[src/rtl/prog_loader_if.sv]
// Byte-stream input and program-memory write port of prog_loader.
// The loader is the master; the host/memory side uses the slave modport.
interface prog_loader_if;
    // A byte moves on a rising edge where in_valid and in_ready are both high;
    // in_ready depends only on loader state, never on in_valid, and the host
    // holds in_data stable while in_valid is high and in_ready is low.
    logic [7:0]  in_data;
    logic        in_valid;
    logic        in_ready;
    logic        mem_we;
    logic [63:0] mem_addr;
    logic [31:0] mem_wdata;

    modport master (
        input  in_data, in_valid,
        output in_ready, mem_we, mem_addr, mem_wdata
    );

    modport slave (
        output in_data, in_valid,
        input  in_ready, mem_we, mem_addr, mem_wdata
    );
endinterface

[src/rtl/prog_loader.sv]
// Program loader: packs a little-endian byte stream into 32-bit words and writes
// them to consecutive word addresses. Optional trailing checksum: PROG_LOADER_CHECKSUM_EN.
module prog_loader #(
    parameter int DEPTH = 128
) (
    input  logic          clk,
    input  logic          rst_n,
    input  logic          start,
    input  logic [7:0]    word_count,
    prog_loader_if.master bus,
    output logic          busy,
    output logic          done,
    output logic          error,
    output logic [2:0]    state_dbg
);

    typedef enum logic [2:0] {
        S_IDLE,
        S_RECV,
        S_WRITE,
        S_DONE
`ifdef PROG_LOADER_CHECKSUM_EN
        , S_CHECK
`endif
    } state_t;

    state_t      state;
    logic [8:0]  count;
    logic [8:0]  word_idx;
    logic [1:0]  byte_idx;
    logic [23:0] asm_lo;
`ifdef PROG_LOADER_CHECKSUM_EN
    logic [31:0] sum;
`endif

    logic accept;
    logic last_word;

    assign accept    = bus.in_valid & bus.in_ready;
    assign last_word = (word_idx + 9'd1 == count);
    assign state_dbg = state;

    always_ff @(posedge clk or negedge rst_n) begin
        if (!rst_n) begin
            state         <= S_IDLE;
            count         <= '0;
            word_idx      <= '0;
            byte_idx      <= '0;
            asm_lo        <= '0;
            bus.in_ready  <= 1'b0;
            bus.mem_we    <= 1'b0;
            bus.mem_addr  <= '0;
            bus.mem_wdata <= '0;
            busy          <= 1'b0;
            done          <= 1'b0;
            error         <= 1'b0;
`ifdef PROG_LOADER_CHECKSUM_EN
            sum           <= '0;
`endif
        end else begin
            done       <= 1'b0;
            error      <= 1'b0;
            bus.mem_we <= 1'b0;

            // The first three bytes of a word are buffered; the fourth is used
            // directly by the state that completes the word.
            if (accept) begin
                byte_idx <= byte_idx + 2'd1;
                case (byte_idx)
                    2'd0:    asm_lo[7:0]   <= bus.in_data;
                    2'd1:    asm_lo[15:8]  <= bus.in_data;
                    2'd2:    asm_lo[23:16] <= bus.in_data;
                    default: ;
                endcase
            end

            case (state)
                S_IDLE: begin
                    if (start) begin
                        if (int'(word_count) > DEPTH) begin
                            error <= 1'b1;
                        end else if (word_count == 8'd0) begin
                            state <= S_DONE;
                            done  <= 1'b1;
                            busy  <= 1'b1;
                        end else begin
                            count        <= {1'b0, word_count};
                            word_idx     <= '0;
                            byte_idx     <= '0;
                            state        <= S_RECV;
                            bus.in_ready <= 1'b1;
                            busy         <= 1'b1;
`ifdef PROG_LOADER_CHECKSUM_EN
                            sum          <= '0;
`endif
                        end
                    end
                end

                S_RECV: begin
                    if (accept && byte_idx == 2'd3) begin
                        state         <= S_WRITE;
                        bus.in_ready  <= 1'b0;
                        bus.mem_we    <= 1'b1;
                        bus.mem_addr  <= {53'd0, word_idx, 2'b00};
                        bus.mem_wdata <= {bus.in_data, asm_lo};
                    end
                end

                S_WRITE: begin
                    word_idx <= word_idx + 9'd1;
                    byte_idx <= '0;
`ifdef PROG_LOADER_CHECKSUM_EN
                    sum      <= sum + bus.mem_wdata;
`endif
                    if (last_word) begin
`ifdef PROG_LOADER_CHECKSUM_EN
                        state        <= S_CHECK;
                        bus.in_ready <= 1'b1;
`else
                        state        <= S_DONE;
                        done         <= 1'b1;
`endif
                    end else begin
                        state        <= S_RECV;
                        bus.in_ready <= 1'b1;
                    end
                end

`ifdef PROG_LOADER_CHECKSUM_EN
                S_CHECK: begin
                    if (accept && byte_idx == 2'd3) begin
                        bus.in_ready <= 1'b0;
                        byte_idx     <= '0;
                        if ({bus.in_data, asm_lo} == sum) begin
                            state <= S_DONE;
                            done  <= 1'b1;
                        end else begin
                            state <= S_IDLE;
                            error <= 1'b1;
                            busy  <= 1'b0;
                        end
                    end
                end
`endif

                S_DONE: begin
                    state <= S_IDLE;
                    busy  <= 1'b0;
                end

                default: begin
                    state        <= S_IDLE;
                    bus.in_ready <= 1'b0;
                    busy         <= 1'b0;
                end
            endcase
        end
    end

endmodule

[src/flat_wrapper.sv]
// flat-port wrapper written by rule: the top's interface ports become plain ports
module prog_loader_flat 
#(
    parameter int DEPTH = 128
)
  (clk, rst_n, start, word_count, busy, done, error, state_dbg, bus_in_data, bus_in_valid, bus_in_ready, bus_mem_we, bus_mem_addr, bus_mem_wdata);
  prog_loader_if bus_i ();
  input  logic clk;
  input  logic rst_n;
  input  logic start;
  input  logic [7:0] word_count;
  output logic busy;
  output logic done;
  output logic error;
  output logic [2:0] state_dbg;
  input wire logic [$bits(bus_i.in_data)-1:0] bus_in_data;
  input wire logic [$bits(bus_i.in_valid)-1:0] bus_in_valid;
  output wire logic [$bits(bus_i.in_ready)-1:0] bus_in_ready;
  output wire logic [$bits(bus_i.mem_we)-1:0] bus_mem_we;
  output wire logic [$bits(bus_i.mem_addr)-1:0] bus_mem_addr;
  output wire logic [$bits(bus_i.mem_wdata)-1:0] bus_mem_wdata;
  assign bus_i.in_data = bus_in_data;
  assign bus_i.in_valid = bus_in_valid;
  assign bus_in_ready = bus_i.in_ready;
  assign bus_mem_we = bus_i.mem_we;
  assign bus_mem_addr = bus_i.mem_addr;
  assign bus_mem_wdata = bus_i.mem_wdata;
  prog_loader #(.DEPTH(DEPTH)) u_core (.clk(clk), .rst_n(rst_n), .start(start), .word_count(word_count), .bus(bus_i), .busy(busy), .done(done), .error(error), .state_dbg(state_dbg));
endmodule
[config.mk]
export PLATFORM = asap7
export DESIGN_NAME = prog_loader_flat
export DESIGN_NICKNAME = d
export VERILOG_FILES = /design/src/rtl/prog_loader_if.sv /design/src/rtl/prog_loader.sv /design/src/flat_wrapper.sv
export SDC_FILE = /design/constraint.sdc
export NUM_CORES = 1
export LEC_CHECK = 0
export BUFFER_PORTS_ARGS = -buffer_cell BUFx2_ASAP7_75t_R
export CAP_MARGIN = 25
export CORE_MARGIN = 1.5
export CORE_UTILIZATION = 55
export CORNER = TC
export DETAILED_ROUTE_END_ITERATION = 6
export GPL_ROUTABILITY_DRIVEN = 0
export HOLD_SLACK_MARGIN = 3.0
export PLACE_DENSITY_LB_ADDON = 0.25
export SETUP_SLACK_MARGIN = 10.0
export SLEW_MARGIN = 10
export SYNTH_ARGS = -nofsm -noshare
export SYNTH_HDL_FRONTEND = slang
export SYNTH_SLANG_ARGS = --single-unit
[constraint.sdc]
# times in ps, capacitances in fF
create_clock -name clk -period 405 [get_ports clk]
set_input_delay 20.25 -clock clk [delete_from_list [all_inputs] [get_ports clk]]
set_output_delay 20.25 -clock clk [all_outputs]
set_load 5 [all_outputs]
[asap7_excerpts/config.mk]
# Some lines of asap7/config.mk
# A value set with ?= is a default, which the design's own settings replace.
export DONT_USE_CELLS          = *x1p*_ASAP7* *xp*_ASAP7*
export DONT_USE_CELLS          += SDF* ICG*
export MIN_ROUTING_LAYER       ?= M2
export MIN_CLK_ROUTING_LAYER   ?= M4
export MAX_ROUTING_LAYER       ?= M7
[asap7_excerpts/tech.lef]
# Some lines of asap7/lef/asap7_tech_1x_201209.lef
LAYER M1
  TYPE ROUTING ;
  DIRECTION VERTICAL ;
  PITCH 0.036 ;
  WIDTH 0.018 ;
END M1
LAYER M2
  TYPE ROUTING ;
  DIRECTION HORIZONTAL ;
  WIDTH 0.018 ;
  PITCH 0.045 0.036 ;
END M2
LAYER M3
  TYPE ROUTING ;
  DIRECTION VERTICAL ;
  PITCH 0.036 ;
  WIDTH 0.018 ;
END M3
LAYER M4
  TYPE ROUTING ;
  DIRECTION HORIZONTAL ;
  PITCH 0.048 ;
  WIDTH 0.024 ;
END M4
LAYER M5
  TYPE ROUTING ;
  DIRECTION VERTICAL ;
  PITCH 0.048 ;
  WIDTH 0.024 ;
END M5
LAYER M6
  TYPE ROUTING ;
  DIRECTION HORIZONTAL ;
  PITCH 0.064 ;
  WIDTH 0.032 ;
END M6
LAYER M7
  TYPE ROUTING ;
  DIRECTION VERTICAL ;
  PITCH 0.064 ;
  WIDTH 0.032 ;
  TYPE ROUTING ;
  DIRECTION VERTICAL ;
END M7
# Some lines of asap7/lef/asap7sc7p5t_28_R_1x_220121a.lef
SITE asap7sc7p5t
  CLASS CORE ;
  SIZE 0.054 BY 0.270 ;
END asap7sc7p5t
[asap7_excerpts/setRC.tcl]
# Some lines of asap7/setRC.tcl
# Resistance in kohm and capacitance in fF, per um of wire. Final timing uses extracted values instead.
set_layer_rc -layer M2 -resistance 4.62311E-02 -capacitance 1.84542E-01
set_layer_rc -layer M3 -resistance 3.63251E-02 -capacitance 1.53955E-01
set_layer_rc -layer M4 -resistance 2.03083E-02 -capacitance 1.89434E-01
set_layer_rc -layer M5 -resistance 1.93005E-02 -capacitance 1.71593E-01
set_layer_rc -layer M6 -resistance 1.18619E-02 -capacitance 1.76146E-01
set_layer_rc -layer M7 -resistance 1.25311E-02 -capacitance 1.47030E-01
set_wire_rc -signal -resistance 3.23151E-02 -capacitance 1.73323E-01
set_wire_rc -clock -resistance 5.13971E-02 -capacitance 1.44549E-01
[asap7_excerpts/cells.lib]
/* Excerpt of the cell library that the flow read, with its values unchanged. It holds, for a
   selection of cell families, the type with the most total area after synthesis of run 1. Some
   cells of the worst setup path after layout of run 1 are included. Delay tables are given for some
   arcs of that path, cut to the rows and columns near its slews and loads. Where several tables fit
   an arc's edges, the slowest sets its delay; tables that set no delay on this path are left out.
   The other tables are samples, cut to their first index points. All files have the units and
   conditions of the first. Other cells, attributes and tables are omitted. */
/* asap7/lib/NLDM/asap7sc7p5t_INVBUF_RVT_TT_nldm_220122.lib.gz */
library (asap7sc7p5t_INVBUF_RVT_TT_nldm_211120) {
  delay_model : table_lookup;
  capacitive_load_unit (1,ff);
  leakage_power_unit : "1pW";
  time_unit : "1ps";
  voltage_unit : "1V";
  nom_temperature : 25;
  nom_voltage : 0.7;
  operating_conditions (PVT_0P7V_25C) {
    process : 1;
    temperature : 25;
    voltage : 0.7;
  }
  cell (BUFx2_ASAP7_75t_R) {
    area : 0.0729;
    leakage_power () {
      value : 136.426;
    }
    pin (Y) {
      direction : output;
      function : "A";
    }
    pin (A) {
      direction : input;
      capacitance : 0.534279;
      rise_capacitance : 0.534279;
      fall_capacitance : 0.53423;
    }
  }
}
/* asap7/lib/NLDM/asap7sc7p5t_OA_RVT_TT_nldm_211120.lib.gz */
library (asap7sc7p5t_OA_RVT_TT_nldm_211120) {
  lu_table_template (delay_template_7x7_x1) {
    variable_1 : input_net_transition;
    variable_2 : total_output_net_capacitance;
  }
  power_lut_template (power_template_7x7_x1) {
    variable_1 : input_transition_time;
    variable_2 : total_output_net_capacitance;
  }
  cell (OA211x2_ASAP7_75t_R) {
    area : 0.11664;
    pin (Y) {
      direction : output;
      function : "(A1 * B * C) + (A2 * B * C)";
      timing () {
        related_pin : "A2";
        timing_sense : positive_unate;
        timing_type : combinational;
        cell_rise (delay_template_7x7_x1) {
          index_1 ("20, 40");
          index_2 ("1.44, 2.88");
          values ( \
            "29.9906, 34.1595", \
            "35.6082, 39.7212" \
          );
        }
      }
    }
    pin (A1) {
      direction : input;
      capacitance : 0.488092;
      rise_capacitance : 0.483123;
      fall_capacitance : 0.488092;
    }
    pin (A2) {
      direction : input;
      capacitance : 0.516908;
      rise_capacitance : 0.516651;
      fall_capacitance : 0.516908;
    }
    pin (B) {
      direction : input;
      capacitance : 0.393812;
      rise_capacitance : 0.393812;
      fall_capacitance : 0.387549;
    }
    pin (C) {
      direction : input;
      capacitance : 0.404454;
      rise_capacitance : 0.404454;
      fall_capacitance : 0.395856;
    }
  }
  cell (OA21x2_ASAP7_75t_R) {
    area : 0.10206;
    leakage_power () {
      value : 177.822;
    }
    pin (Y) {
      direction : output;
      function : "(A1 * B) + (A2 * B)";
      internal_power () {
        related_pin : "B";
        when : "(!A1 * A2)";
        rise_power (power_template_7x7_x1) {
          index_1 ("5, 10");
          index_2 ("1.44, 2.88, 5.76");
          values ( \
            "0.171632, 0.179926, 0.188341", \
            "0.167973, 0.176017, 0.184647" \
          );
        }
      }
    }
    pin (A1) {
      direction : input;
      capacitance : 0.554684;
      rise_capacitance : 0.547145;
      fall_capacitance : 0.554684;
    }
    pin (A2) {
      direction : input;
      capacitance : 0.584891;
      rise_capacitance : 0.583924;
      fall_capacitance : 0.584891;
    }
    pin (B) {
      direction : input;
      capacitance : 0.572654;
      rise_capacitance : 0.572654;
      fall_capacitance : 0.565111;
    }
  }
}
/* asap7/lib/NLDM/asap7sc7p5t_SEQ_RVT_TT_nldm_220123.lib */
library (asap7sc7p5t_SEQ_RVT_TT_nldm_220123) {
  lu_table_template (delay_template_7x7) {
    variable_1 : input_net_transition;
    variable_2 : total_output_net_capacitance;
  }
  power_lut_template (passive_power_template_7x1) {
    variable_1 : input_transition_time;
  }
  cell (DFFASRHQNx1_ASAP7_75t_R) {
    area : 0.37908;
    leakage_power () {
      value : 288.555;
    }
    pin (QN) {
      direction : output;
      function : "IQN";
      timing () {
        related_pin : "CLK";
        timing_sense : non_unate;
        timing_type : rising_edge;
        cell_fall (delay_template_7x7) {
          index_1 ("10, 20, 40");
          index_2 ("2.88, 5.76");
          values ( \
            "68.9454, 82.3745", \
            "72.3062, 85.7377", \
            "77.9739, 91.4094" \
          );
        }
      }
    }
    pin (CLK) {
      direction : input;
      capacitance : 0.462899;
      rise_capacitance : 0.462899;
      fall_capacitance : 0.461096;
      internal_power () {
        when : "(!D * !RESETN * !SETN * !QN)";
        rise_power (passive_power_template_7x1) {
          index_1 ("5, 10");
          values ( \
            "0.267014, 0.264108" \
          );
        }
      }
    }
    pin (D) {
      direction : input;
      capacitance : 0.561679;
      rise_capacitance : 0.561679;
      fall_capacitance : 0.558755;
    }
    pin (RESETN) {
      direction : input;
      capacitance : 0.73979;
      rise_capacitance : 0.73979;
      fall_capacitance : 0.737324;
    }
    pin (SETN) {
      direction : input;
      capacitance : 1.07945;
      rise_capacitance : 1.07724;
      fall_capacitance : 1.07945;
    }
    ff (IQN,IQNN) {
      clear : "!SETN";
      clocked_on : "CLK";
      next_state : "!D";
      preset : "!RESETN";
    }
  }
}
/* asap7/lib/NLDM/asap7sc7p5t_SIMPLE_RVT_TT_nldm_211120.lib.gz */
library (asap7sc7p5t_SIMPLE_RVT_TT_nldm_211120) {
  lu_table_template (delay_template_7x7_x1) {
    variable_1 : input_net_transition;
    variable_2 : total_output_net_capacitance;
  }
  cell (AND3x1_ASAP7_75t_R) {
    area : 0.08748;
    pin (Y) {
      direction : output;
      function : "(A * B * C)";
      timing () {
        related_pin : "B";
        timing_sense : positive_unate;
        timing_type : combinational;
        cell_rise (delay_template_7x7_x1) {
          index_1 ("10, 20, 40, 80");
          index_2 ("1.44, 2.88");
          values ( \
            "27.8392, 34.2918", \
            "30.0796, 36.5231", \
            "34.1009, 40.6426", \
            "39.9638, 46.6283" \
          );
        }
      }
    }
    pin (A) {
      direction : input;
      capacitance : 0.589755;
      rise_capacitance : 0.589102;
      fall_capacitance : 0.589755;
    }
    pin (B) {
      direction : input;
      capacitance : 0.553015;
      rise_capacitance : 0.553015;
      fall_capacitance : 0.541101;
    }
    pin (C) {
      direction : input;
      capacitance : 0.55229;
      rise_capacitance : 0.55229;
      fall_capacitance : 0.539277;
    }
  }
  cell (NAND2x1_ASAP7_75t_R) {
    area : 0.08748;
    leakage_power () {
      value : 91.2355;
    }
    pin (Y) {
      direction : output;
      function : "(!A) + (!B)";
    }
    pin (A) {
      direction : input;
      capacitance : 0.990183;
      rise_capacitance : 0.990183;
      fall_capacitance : 0.953971;
    }
    pin (B) {
      direction : input;
      capacitance : 0.990331;
      rise_capacitance : 0.988843;
      fall_capacitance : 0.990331;
    }
  }
  cell (XNOR2x1_ASAP7_75t_R) {
    area : 0.17496;
    pin (Y) {
      direction : output;
      function : "(A * B) + (!A * !B)";
      timing () {
        related_pin : "A";
        timing_sense : negative_unate;
        timing_type : combinational;
        when : "!B";
        cell_rise (delay_template_7x7_x1) {
          index_1 ("10, 20, 40");
          index_2 ("0.72, 1.44");
          values ( \
            "11.5629, 14.4858", \
            "14.6354, 17.8738", \
            "19.1882, 23.2889" \
          );
        }
      }
    }
    pin (A) {
      direction : input;
      capacitance : 1.51956;
      rise_capacitance : 1.48636;
      fall_capacitance : 1.51956;
    }
    pin (B) {
      direction : input;
      capacitance : 1.51635;
      rise_capacitance : 1.50544;
      fall_capacitance : 1.51635;
    }
  }
}
# Use of the excerpt's cells after synthesis of run 1
# synth_cell_usage
cell	count	area_um2
DFFASRHQNx1	91	34.496
OA21x2	64	6.532
NAND2x1	63	5.511
BUFx2	69	5.030
AND3x1	12	1.050
XNOR2x1	2	0.350
OA211x2	2	0.233
other types (26)	176	14.230
all cells	479	67.432

# Worst setup path after layout of run 1, arc by arc
# Extracted parasitics: loads include the wires, and delays are computed at the effective capacitance, not at the whole load.
# layout_launch
kind	register to register
launch_clk_at_ps	65.2
# layout_arcs
cell	arc	edges	wire_delay_in_ps	in_slew_ps	fanout	load_fF	arc_delay_ps	out_arrival_ps
DFFASRHQNx1	CLK -> QN	rise -> fall	0.0	27.4	5	4.39	81.2	146.4
OR5x1	D -> Y	fall -> fall	0.4	50.1	7	7.25	81.1	227.9
OR3x1	C -> Y	fall -> fall	1.4	63.7	3	2.97	48.0	277.3
XNOR2x1	A -> Y	fall -> rise	0.2	29.0	1	0.61	16.1	293.7
AND5x1	E -> Y	rise -> rise	0.0	18.1	2	1.75	46.5	340.2
AND3x1	B -> Y	rise -> rise	0.2	25.2	2	1.56	31.6	372.0
OA211x2	A2 -> Y	rise -> rise	0.2	20.2	1	0.80	28.2	400.3
# layout_path_end
t_arrival_ps	400.4
required_time_ps	453.4
path_slack_ps	53.0

==> flow_summary_export.csv, run 1 <==
group,metric,value,unit
synthesis,yosys.area_share.simple,16.5,%
route,vias_per_cell,6.08,
timing,tns,0,ps
cts,cts.sinks,91,
cts,clk_latency,66,ps
timing,period_needed,352,ps
route,drtPass1Iterations,3,
route,wl_per_cell,1.76,um
global_route,grt_max_degree,59,
synthesis,synth_comb_area_leader,"simple AND/OR/NAND/NOR gates",
cells_and_area,drive_gt1_share,33.6,%
route,vias,4580,
floorplanning,chipWidth,14.1,um
place,port_buffers,67,
synthesis,ys_types,33,
global_route,grt_pass1_vias,4202,
timing,finalMaxSlewViolations,0,
cells_and_area,finalCoreUtilization,67.6,%
cts,clk_path_buf_depth,2,
synthesis,yosysMostFrequentCell,"DFFASRHQNx1",
timing,grt_setup_unrepaired,"no",
power_and_ir_drop,vdd_ir_drop_max,0.00754,V
synthesis,ys_top_cells_by_count,"DFFASRHQNx1 (91), BUFx2 (69), OA21x2 (64), NAND2x1 (63), INVx1 (61)",
floorplanning,die_h,14.1,um
route,drcViolationCount,0,
cells_and_area,nFillCells,623,
global_route,overflow,0,
route,detail-route-antenna-nets,0,
route,drt-total-wl,1320,um
timing,fin_worst_hold_slack,6.16,ps
cells_and_area,area_delta_synth_final,19.3,%
cts,ctsResizeCount,0,
cts,cts_buffers,9,
timing,post-route-period-util,86.9,%
setup_path,crit_arrival,400,ps
cts,h-tree-depth,3,
cts,root_buffer,"BUFx4",
setup_path,critPathLaunchType,"register",
synthesis,synthFlopType,"DFFASRHQNx1",
synthesis,synth-compound-area-share,16.4,%
cells_and_area,nNetsFinal,688,
synthesis,postSynthCellCount,479,
cells_and_area,stdcell_count,753,
route,drt_iter0_markers,115,
synthesis,synth_top_area_share,51.2,%
floorplanning,die_area,198,um2
timing,slew_headroom,34.5,%
timing,tightest_slew,210,ps
setup_path,path_class,"reg2reg",
cts,tritoncts,"built",
setup_path,worstReg2RegStart,"u_core.word_idx[4]$_DFFE_PN0P_",
route,wl_m4,134,um
floorplanning,pin_count,124,
cells_and_area,diodes,0,
timing,worst_slack,53.0,ps
synthesis,synthTopCellsByArea,"DFFASRHQNx1 (51%), OA21x2 (9.7%), NAND2x1 (8.2%)",
synthesis,netlist_area,67.4,um2
power_and_ir_drop,static-leakage-power,0.0517,uW
timing,fmax,2840,MHz
floorplanning,num_rows,40,
cts,hold_buffers,38,
cts,clk_pin_slew,27,ps
global_route,grt.total_usage,8.14,%
floorplanning,coreArea,119,um2
route,dr_wl_m3,674,um
synthesis,synth-seq-cells,91,
timing,finClkSkew,4.06,ps
setup_path,critPathCaptureType,"register",
synthesis,synth-xor-area-share,2.42,%
place,dp_cells,698,
place,place_hpwl,948,um
setup_path,r2r-end,"u_core.state_dbg[1]$_DFFE_PN0P_",
place,dp_slack,60.9,ps
synthesis,synth-adder-area-share,0,%
global_route,grt_pass1_wl,2070,um
timing,finalSetupViolCount,0,
timing,hold_viol_final,0,
synthesis,yosysWarnings,1,
cts,post-cts-setup-buffers,0,
setup_path,crit_fanout,7,
setup_path,crit_required,453,ps
worst_hold_path,min_path_type,"in2async",
setup_path,r2r_cells,6,
synthesis,yosys.area.top_type,"DFFASRHQNx1",
floorplanning,start_util,56.7,%
flow_run,drv_cap,0,
synthesis,synthArstFlopShare,100,%
setup_path,reg2reg_slack,53,ps
outcome,outcome,"finished clean",
synthesis,postSynthAreaPerCell,0.141,um2
power_and_ir_drop,power_density,16200,mW/mm2
route,wl_m2,451,um
synthesis,synth-seq-area-share,51.2,%
==> critical path: stages (launching register included) <==
cell,delay (ps)
DFFASRHQNx1,81
OR5x1,81
OR3x1,48
XNOR2x1,16
AND5x1,46
AND3x1,32
OA211x2,28
==> through the flow <==
| stage | instance area (um2) | total power (uW) |
|---|---|---|
| after detailed placement | 75.5 | 1140 |
| after global placement | 75.5 | 1130 |
| after CTS | 80.4 | 1310 |
| after floorplan | 73.8 | 1020 |
| after global routing | 80.5 | 1350 |
| final | 80.5 | 1300 |
==> routing by layer <==
metal | vias up | global-route usage, % | share of wire [%]
M1 | 1683 | - | -
M2 | 2506 | 16.8 | 34
M3 | 313 | 17.0 | 51
M4 | 78 | 3.13 | 10
M5 | 0 | 2.94 | 4.8
M6 | 0 | 0 | 0
M7 | - | 0 | 0
==> registers in the layout, indices dropped and copies added, names as in the netlist, 2 cells and up <==
name and count:
u_core.bus.mem_addr 9, u_core.state_dbg 2, u_core.byte_idx 2, u_core.asm_lo 24
u_core.bus.mem_wdata 32, u_core.count 8, u_core.word_idx 9
==> layout make-up <==
class	count	area [um2]	area share [%]
inverter	62	2.73	3.39
tap	80	2.33	2.90
multi-input combinational	243	23.8	29.6
sequential	91	34.5	42.9
clock inverter	3	0.525	0.652
tie	147	6.43	7.99
timing repair buffer	114	8.56	10.6
clock buffer	13	1.57	1.96
==> how the worst max path moves through the flow <==
stage               cells past startpoint                              end                            from
finish                                  6  u_core.state_dbg[1]$_DFFE_PN0P_  u_core.word_idx[4]$_DFFE_PN0P_
global route                            6  u_core.state_dbg[1]$_DFFE_PN0P_  u_core.word_idx[4]$_DFFE_PN0P_
CTS                                     6  u_core.state_dbg[1]$_DFFE_PN0P_  u_core.word_idx[4]$_DFFE_PN0P_
detailed placement                      6  u_core.state_dbg[1]$_DFFE_PN0P_  u_core.word_idx[4]$_DFFE_PN0P_
global placement                        6  u_core.state_dbg[1]$_DFFE_PN0P_  u_core.word_idx[4]$_DFFE_PN0P_
floorplan                               8  u_core.state_dbg[1]$_DFFE_PN0P_  u_core.word_idx[0]$_DFFE_PN0P_
==> cell usage in the layout, fill, tap and decap left out, types with 5 or more instances in the layout <==
master / Yosys / final
AND3x1: 12 / 12
TIELOx1: 1 / 56
BUFx3: 6 / 7
BUFx4: 0 / 9
OA21x2: 64 / 64
INVx1: 61 / 61
BUFx2: 69 / 106
TIEHIx1: 1 / 91
OR4x1: 6 / 6
OAI21x1: 5 / 5
AND2x2: 10 / 10
DFFASRHQNx1: 91 / 91
NOR2x1: 12 / 12
XNOR2x2: 6 / 6
AO21x1: 33 / 33
OR3x1: 6 / 6
NAND2x1: 63 / 63
OR2x2: 6 / 6
==> logic make-up (layout without fill, tap and decap cells) <==
group | count (synthesis) | after routing
AOI/OAI and AO/OA | 110 | 110
xor gates and xnor gates | 10 | 10
DFF | 91 | 91
other | 2 | 147
buffers and inverters | 143 | 192
and+or+nand+nor | 123 | 123
==> report_power, final <==
group          switching [uW]  internal [uW]
Combinational             354            275
Clock                    93.5           76.1
Sequential               70.7            433
Note: power is estimated with default switching activity, not from simulation.
==> run 2: changes to the inputs <==
--- a/config.mk
+++ b/config.mk
@@ -7,8 +7,10 @@
 export LEC_CHECK = 0
 export BUFFER_PORTS_ARGS = -buffer_cell BUFx2_ASAP7_75t_R
 export CAP_MARGIN = 25
+export CELL_PAD_IN_SITES_DETAIL_PLACEMENT = 1
+export CELL_PAD_IN_SITES_GLOBAL_PLACEMENT = 1
 export CORE_MARGIN = 1.5
-export CORE_UTILIZATION = 55
+export CORE_UTILIZATION = 43
 export CORNER = TC
 export DETAILED_ROUTE_END_ITERATION = 6
 export GPL_ROUTABILITY_DRIVEN = 0
==> run 2 against run 1 <==
Net effect: final area is essentially flat; global-route usage shrank 0.87 points; non-clock buffer count grew 4; largest cell class unchanged.
==> flow_summary_export.csv, run 2 (synthesis results as in run 1) <==
group,metric,value,unit
timing,finalSetupViolCount,0,
setup_path,critPathLaunchType,"register",
timing,slew_headroom,35.4,%
timing,fmax,2880,MHz
timing,worst_slack,58.0,ps
global_route,grt_pass1_wl,2260,um
cts,clk_latency,66,ps
worst_hold_path,min_path_type,"in2async",
cells_and_area,mostFrequentLayoutCell,"BUFx2",
global_route,overflow,0,
cts,cts_buffers,9,
place,place_hpwl,1030,um
global_route,grt_max_degree,58,
route,vias_per_cell,5.86,
timing,post-route-period-util,85.7,%
cells_and_area,reg_top3,"u_core.bus.mem_wdata x32, u_core.asm_lo x24",
timing,hold_viol_final,0,
cells_and_area,diodes,0,
timing,finClkSkew,4.29,ps
cells_and_area,final_cell_mix,"BUFx2 (109), DFFASRHQNx1 (91), TIEHIx1 (91), OA21x2 (64), NAND2x1 (63)",
timing,grt_setup_unrepaired,"no",
floorplanning,num_rows,45,
cts,ctsResizeCount,0,
route,vias,4498,
cells_and_area,largest_register_ffs,32,
power_and_ir_drop,seqPwrFrac,39.2,%
cts,clk_path_buf_depth,2,
power_and_ir_drop,power_density,15900,mW/mm2
floorplanning,start_util,44.5,%
setup_path,path_class,"reg2reg",
route,drt_iter0_markers,112,
timing,tns,0,ps
global_route,grt_pass1_vias,4348,
cells_and_area,nNetsFinal,692,
cts,tritoncts,"built",
power_and_ir_drop,pwr-share-comb,49.0,%
power_and_ir_drop,swShare,40.3,%
timing,tightest_slew,207,ps
cts,root_buffer,"BUFx4",
cts,cts.sinks,91,
place,port_buffers,67,
power_and_ir_drop,switchingPower,518,uW
route,detail-route-antenna-nets,0,
cells_and_area,top_register,"u_core.bus.mem_wdata",
route,wl_per_cell,1.85,um
floorplanning,die_h,15.5,um
floorplanning,pin_count,124,
setup_path,reg2reg_slack,58,ps
timing,period_needed,347,ps
cts,h-tree-depth,3,
setup_path,crit_arrival,397,ps
route,drt-total-wl,1420,um
floorplanning,coreArea,152,um2
setup_path,critPathCaptureType,"register",
route,drtPass1Iterations,2,
cells_and_area,area_delta_synth_final,19.4,%
floorplanning,chipWidth,15.5,um
timing,fin_worst_hold_slack,0.611,ps
global_route,grt.total_usage,7.27,%
setup_path,r2r_cells,6,
timing,finalMaxSlewViolations,0,
cts,clk_pin_slew,28,ps
power_and_ir_drop,p_int,766,uW
power_and_ir_drop,p_clk_share,11.8,%
setup_path,crit_required,455,ps
cts,hold_buffers,38,
floorplanning,die_area,241,um2
flow_run,drv_cap,0,
cells_and_area,finalCoreUtilization,53.1,%
cells_and_area,drive_gt1_share,34.0,%
power_and_ir_drop,static-leakage-power,0.0515,uW
outcome,outcome,"finished clean",
route,drcViolationCount,0,
cts,post-cts-setup-buffers,0,
place,dp_slack,63.6,ps
setup_path,crit_fanout,7,
power_and_ir_drop,vdd_ir_drop_max,0.00304,V
run 2: layout make-up:
cell class / instances / area [um2]
Tie cell: 147 / 6.43
Timing Repair Buffer: 118 / 8.81
Clock buffer: 11 / 1.17
Clock inverter: 5 / 0.452
Tap cell: 90 / 2.62
Inverter: 62 / 2.73
Multi-Input combinational cell: 243 / 23.8
Sequential cell: 91 / 34.5
Fill cell: 1112 / 71.0
run 2: path summary, 6_finish.rpt:
kind | startpoint | end
min | rst_n | u_core.asm_lo[16]$_DFFE_PN0P_
max | u_core.word_idx[4]$_DFFE_PN0P_ | u_core.state_dbg[1]$_DFFE_PN0P_
min in group clk | word_count[7] | u_core.busy$_DFFE_PN0P_
max reg2reg | u_core.word_idx[4]$_DFFE_PN0P_ | u_core.state_dbg[1]$_DFFE_PN0P_
min reg2reg | u_core.asm_lo[9]$_DFFE_PN0P_ | u_core.bus.mem_wdata[9]$_DFFE_PN0P_
max in group asynchronous | rst_n | u_core.word_idx[5]$_DFFE_PN0P_
run 2: critical path: stages, from the launching register on:
cell,delay [ps]
DFFASRHQNx1,80
OR5x1,81
OR3x1,47
XNOR2x1,16
AND5x1,46
AND3x1,31
OA211x2,28
run 2: metrics by stage:
stage	total power, uW	instances	area (um2)
final	1280	767	80.5
after global routing	1330	767	80.5
after CTS	1290	763	80.2
after detailed placement	1140	709	75.8
after global placement	1130	709	75.8
after floorplan	1020	624	73.8
run 2: routing by layer:
layer | wire length, um | GRT usage [%] | vias up
M1 | - | - | 1689
M2 | 502 | 14.6 | 2456
M3 | 722 | 15.2 | 267
M4 | 114 | 2.64 | 86
M5 | 79 | 3.15 | 0
M6 | 0 | 0 | 0
M7 | 0 | 0 | -
run 2: power by group through the flow:
stage | combinational, uW | sequential [uW] | clock (uW)
detailed placement | 624 | 514 | 0
global placement | 619 | 511 | 0
global route | 660 | 511 | 163
floorplan | 524 | 499 | 0
CTS | 634 | 505 | 154
finish | 629 | 504 | 151
==> run 3: changes to the inputs <==
--- a/config.mk
+++ b/config.mk
@@ -5,7 +5,7 @@
 export SDC_FILE = /design/constraint.sdc
 export NUM_CORES = 1
 export LEC_CHECK = 0
-export BUFFER_PORTS_ARGS = -buffer_cell BUFx2_ASAP7_75t_R
+export BUFFER_PORTS_ARGS = -buffer_cell BUFx4_ASAP7_75t_R
 export CAP_MARGIN = 25
 export CELL_PAD_IN_SITES_DETAIL_PLACEMENT = 1
 export CELL_PAD_IN_SITES_GLOBAL_PLACEMENT = 1
==> run 3 against run 2 <==
Net effect: the flow now finishes with violations (hold timing); power grew 3.6%; sequential power about the same; first-iteration DRC count shrank 34%; via count shrank 0.64%; final cell count is 1.3% lower; clock power about the same; global-route usage about the same; worst setup slack got worse by 9.5 ps; critical endpoint is now u_core.bus.mem_wdata[26]$_DFFE_PN0P_.
==> flow_summary_export.csv, run 3 (synthesis results as in run 1) <==
group,metric,value,unit
cells_and_area,reg_top3,"u_core.bus.mem_wdata x32, u_core.asm_lo x24",
global_route,grt_max_degree,92,
timing,finalMaxSlewViolations,0,
cts,ctsResizeCount,0,
setup_path,critPathMaxStageDelay,79,ps
cells_and_area,drive_gt1_share,33.0,%
power_and_ir_drop,static-leakage-power,0.0543,uW
floorplanning,die_h,15.5,um
setup_path,crit_required,455,ps
route,vias,4469,
cts,clk_path_buf_depth,2,
cts,clk_latency,66,ps
cts,clk_pin_slew,28,ps
route,drt_iter0_markers,74,
floorplanning,num_rows,45,
cells_and_area,diodes,0,
cts,h-tree-depth,3,
power_and_ir_drop,power_density,16300,mW/mm2
cts,root_buffer,"BUFx4",
route,drt-total-wl,1440,um
timing,hold_viol_final,1,
worst_hold_path,min_path_type,"in2async",
power_and_ir_drop,total_power,1330,uW
cells_and_area,top_register,"u_core.bus.mem_wdata",
setup_path,path_class,"reg2reg",
timing,finClkSkew,4.30,ps
setup_path,reg2reg_slack,49,ps
flow_run,drv_cap,0,
global_route,grt_pass1_vias,4316,
floorplanning,die_area,241,um2
timing,post-route-period-util,88.0,%
floorplanning,pin_count,124,
place,dp_slack,52.1,ps
cts,tritoncts,"built",
floorplanning,start_util,44.5,%
cells_and_area,area_delta_synth_final,21.1,%
cells_and_area,nNetsFinal,682,
timing,finalSetupViolCount,0,
timing,fin_worst_hold_slack,-0.911,ps
timing,worst_slack,48.5,ps
timing,slew_headroom,19.3,%
place,place_hpwl,1050,um
outcome,violations,"hold timing",
setup_path,crit_fanout,52,
route,detail-route-antenna-nets,0,
setup_path,critPathCaptureType,"register",
place,dpl-instance-area,77.5,um2
route,drcViolationCount,0,
timing,period_needed,356,ps
timing,tns,0,ps
cts,cts_buffers,9,
place,port_buffers,67,
global_route,grt_pass1_wl,2270,um
setup_path,cpMaxStageDelayCell,"DFFASRHQNx1",
floorplanning,coreArea,152,um2
cells_and_area,final_cell_mix,"DFFASRHQNx1 (91), TIEHIx1 (91), BUFx4 (76), OA21x2 (64), NAND2x1 (63)",
route,wl_per_cell,1.90,um
floorplanning,chipWidth,15.5,um
setup_path,crit_family,"simple AND/OR/NAND/NOR gates",
timing,grt_setup_unrepaired,"no",
route,dr_wl_m3,752,um
route,vias_per_cell,5.90,
cts,cts.sinks,91,
cells_and_area,largest_register_ffs,32,
setup_path,r2r-end,"u_core.bus.mem_wdata[26]$_DFFE_PN0P_",
route,wl_m2,502,um
setup_path,cp_cell_sequence,"OR3x1, OR2x2, OR3x1, INVx2, BUFx6f, OR2x2, OA21x2",
timing,fmax,2810,MHz
power_and_ir_drop,vdd_ir_drop_max,0.00357,V
setup_path,worstReg2RegStart,"u_core.bus.in_ready$_DFFE_PN0P_",
setup_path,path_buf_inv,2,
timing,tightest_slew,258,ps
outcome,outcome,"finished with violations",
setup_path,cp.depth,7,
setup_path,r2r_cells,7,
global_route,grt.total_usage,7.30,%
global_route,overflow,0,
cells_and_area,post-route-cell-area,81.7,um2
route,drtPass1Iterations,4,
setup_path,crit_arrival,406,ps
setup_path,critPathLaunchType,"register",
route,wl_m4,104,um
## run 3: what timing repair did
action / in CTS / in global routing
setup buffers: 0 / 0
hold buffers: 35 / 0
hold endpoints to repair: 80 / 0
## run 3: area by class of cell
class                           instances  area [um2]
Clock buffer                           11        1.17
Clock inverter                          5       0.452
Fill cell                            1099        69.9
Inverter                               62        2.73
Multi-Input combinational cell        243        23.8
Sequential cell                        91        34.5
Tap cell                               90        2.62
Tie cell                              147        6.43
Timing Repair Buffer                  108        9.97
## run 3: through the flow
stage          utilization [%]  instances
4_1_cts                   53.9        757
6_report                  53.9        757
3_3_place_gp              51.1        706
2_1_floorplan                -        624
3_5_place_dp              51.1        706
5_1_grt                   53.9        757
## run 3: metal layers
metal / vias up / part of all wire [%] / global-route usage, %
M2: 2485 / 35 / 14.5
M5: 0 / 5.3 / 2.86
M4: 82 / 7.2 / 2.62
M1: 1671 / - / -
M7: - / 0 / 0
M6: 0 / 0 / 0
M3: 231 / 52 / 15.6
## run 3: worst max-delay path by stage
stage	from	to	slack, ps
3_3_place_gp	u_core.word_idx[4]$_DFFE_PN0P_	u_core.state_dbg[1]$_DFFE_PN0P_	55
3_5_place_dp	u_core.word_idx[4]$_DFFE_PN0P_	u_core.state_dbg[1]$_DFFE_PN0P_	52
6_report	u_core.bus.in_ready$_DFFE_PN0P_	u_core.bus.mem_wdata[26]$_DFFE_PN0P_	49
4_1_cts	u_core.word_idx[4]$_DFFE_PN0P_	u_core.state_dbg[1]$_DFFE_PN0P_	47
2_1_floorplan	u_core.word_idx[0]$_DFFE_PN0P_	u_core.state_dbg[1]$_DFFE_PN0P_	78
5_1_grt	u_core.word_idx[4]$_DFFE_PN0P_	u_core.state_dbg[1]$_DFFE_PN0P_	37
## run 3: power breakdown
| part | switching (uW) | internal, uW | total [uW] |
|---|---|---|---|
| combinational | 355 | 318 | 673 |
| clock | 94.6 | 57.5 | 152 |
| sequential | 71.4 | 434 | 505 |
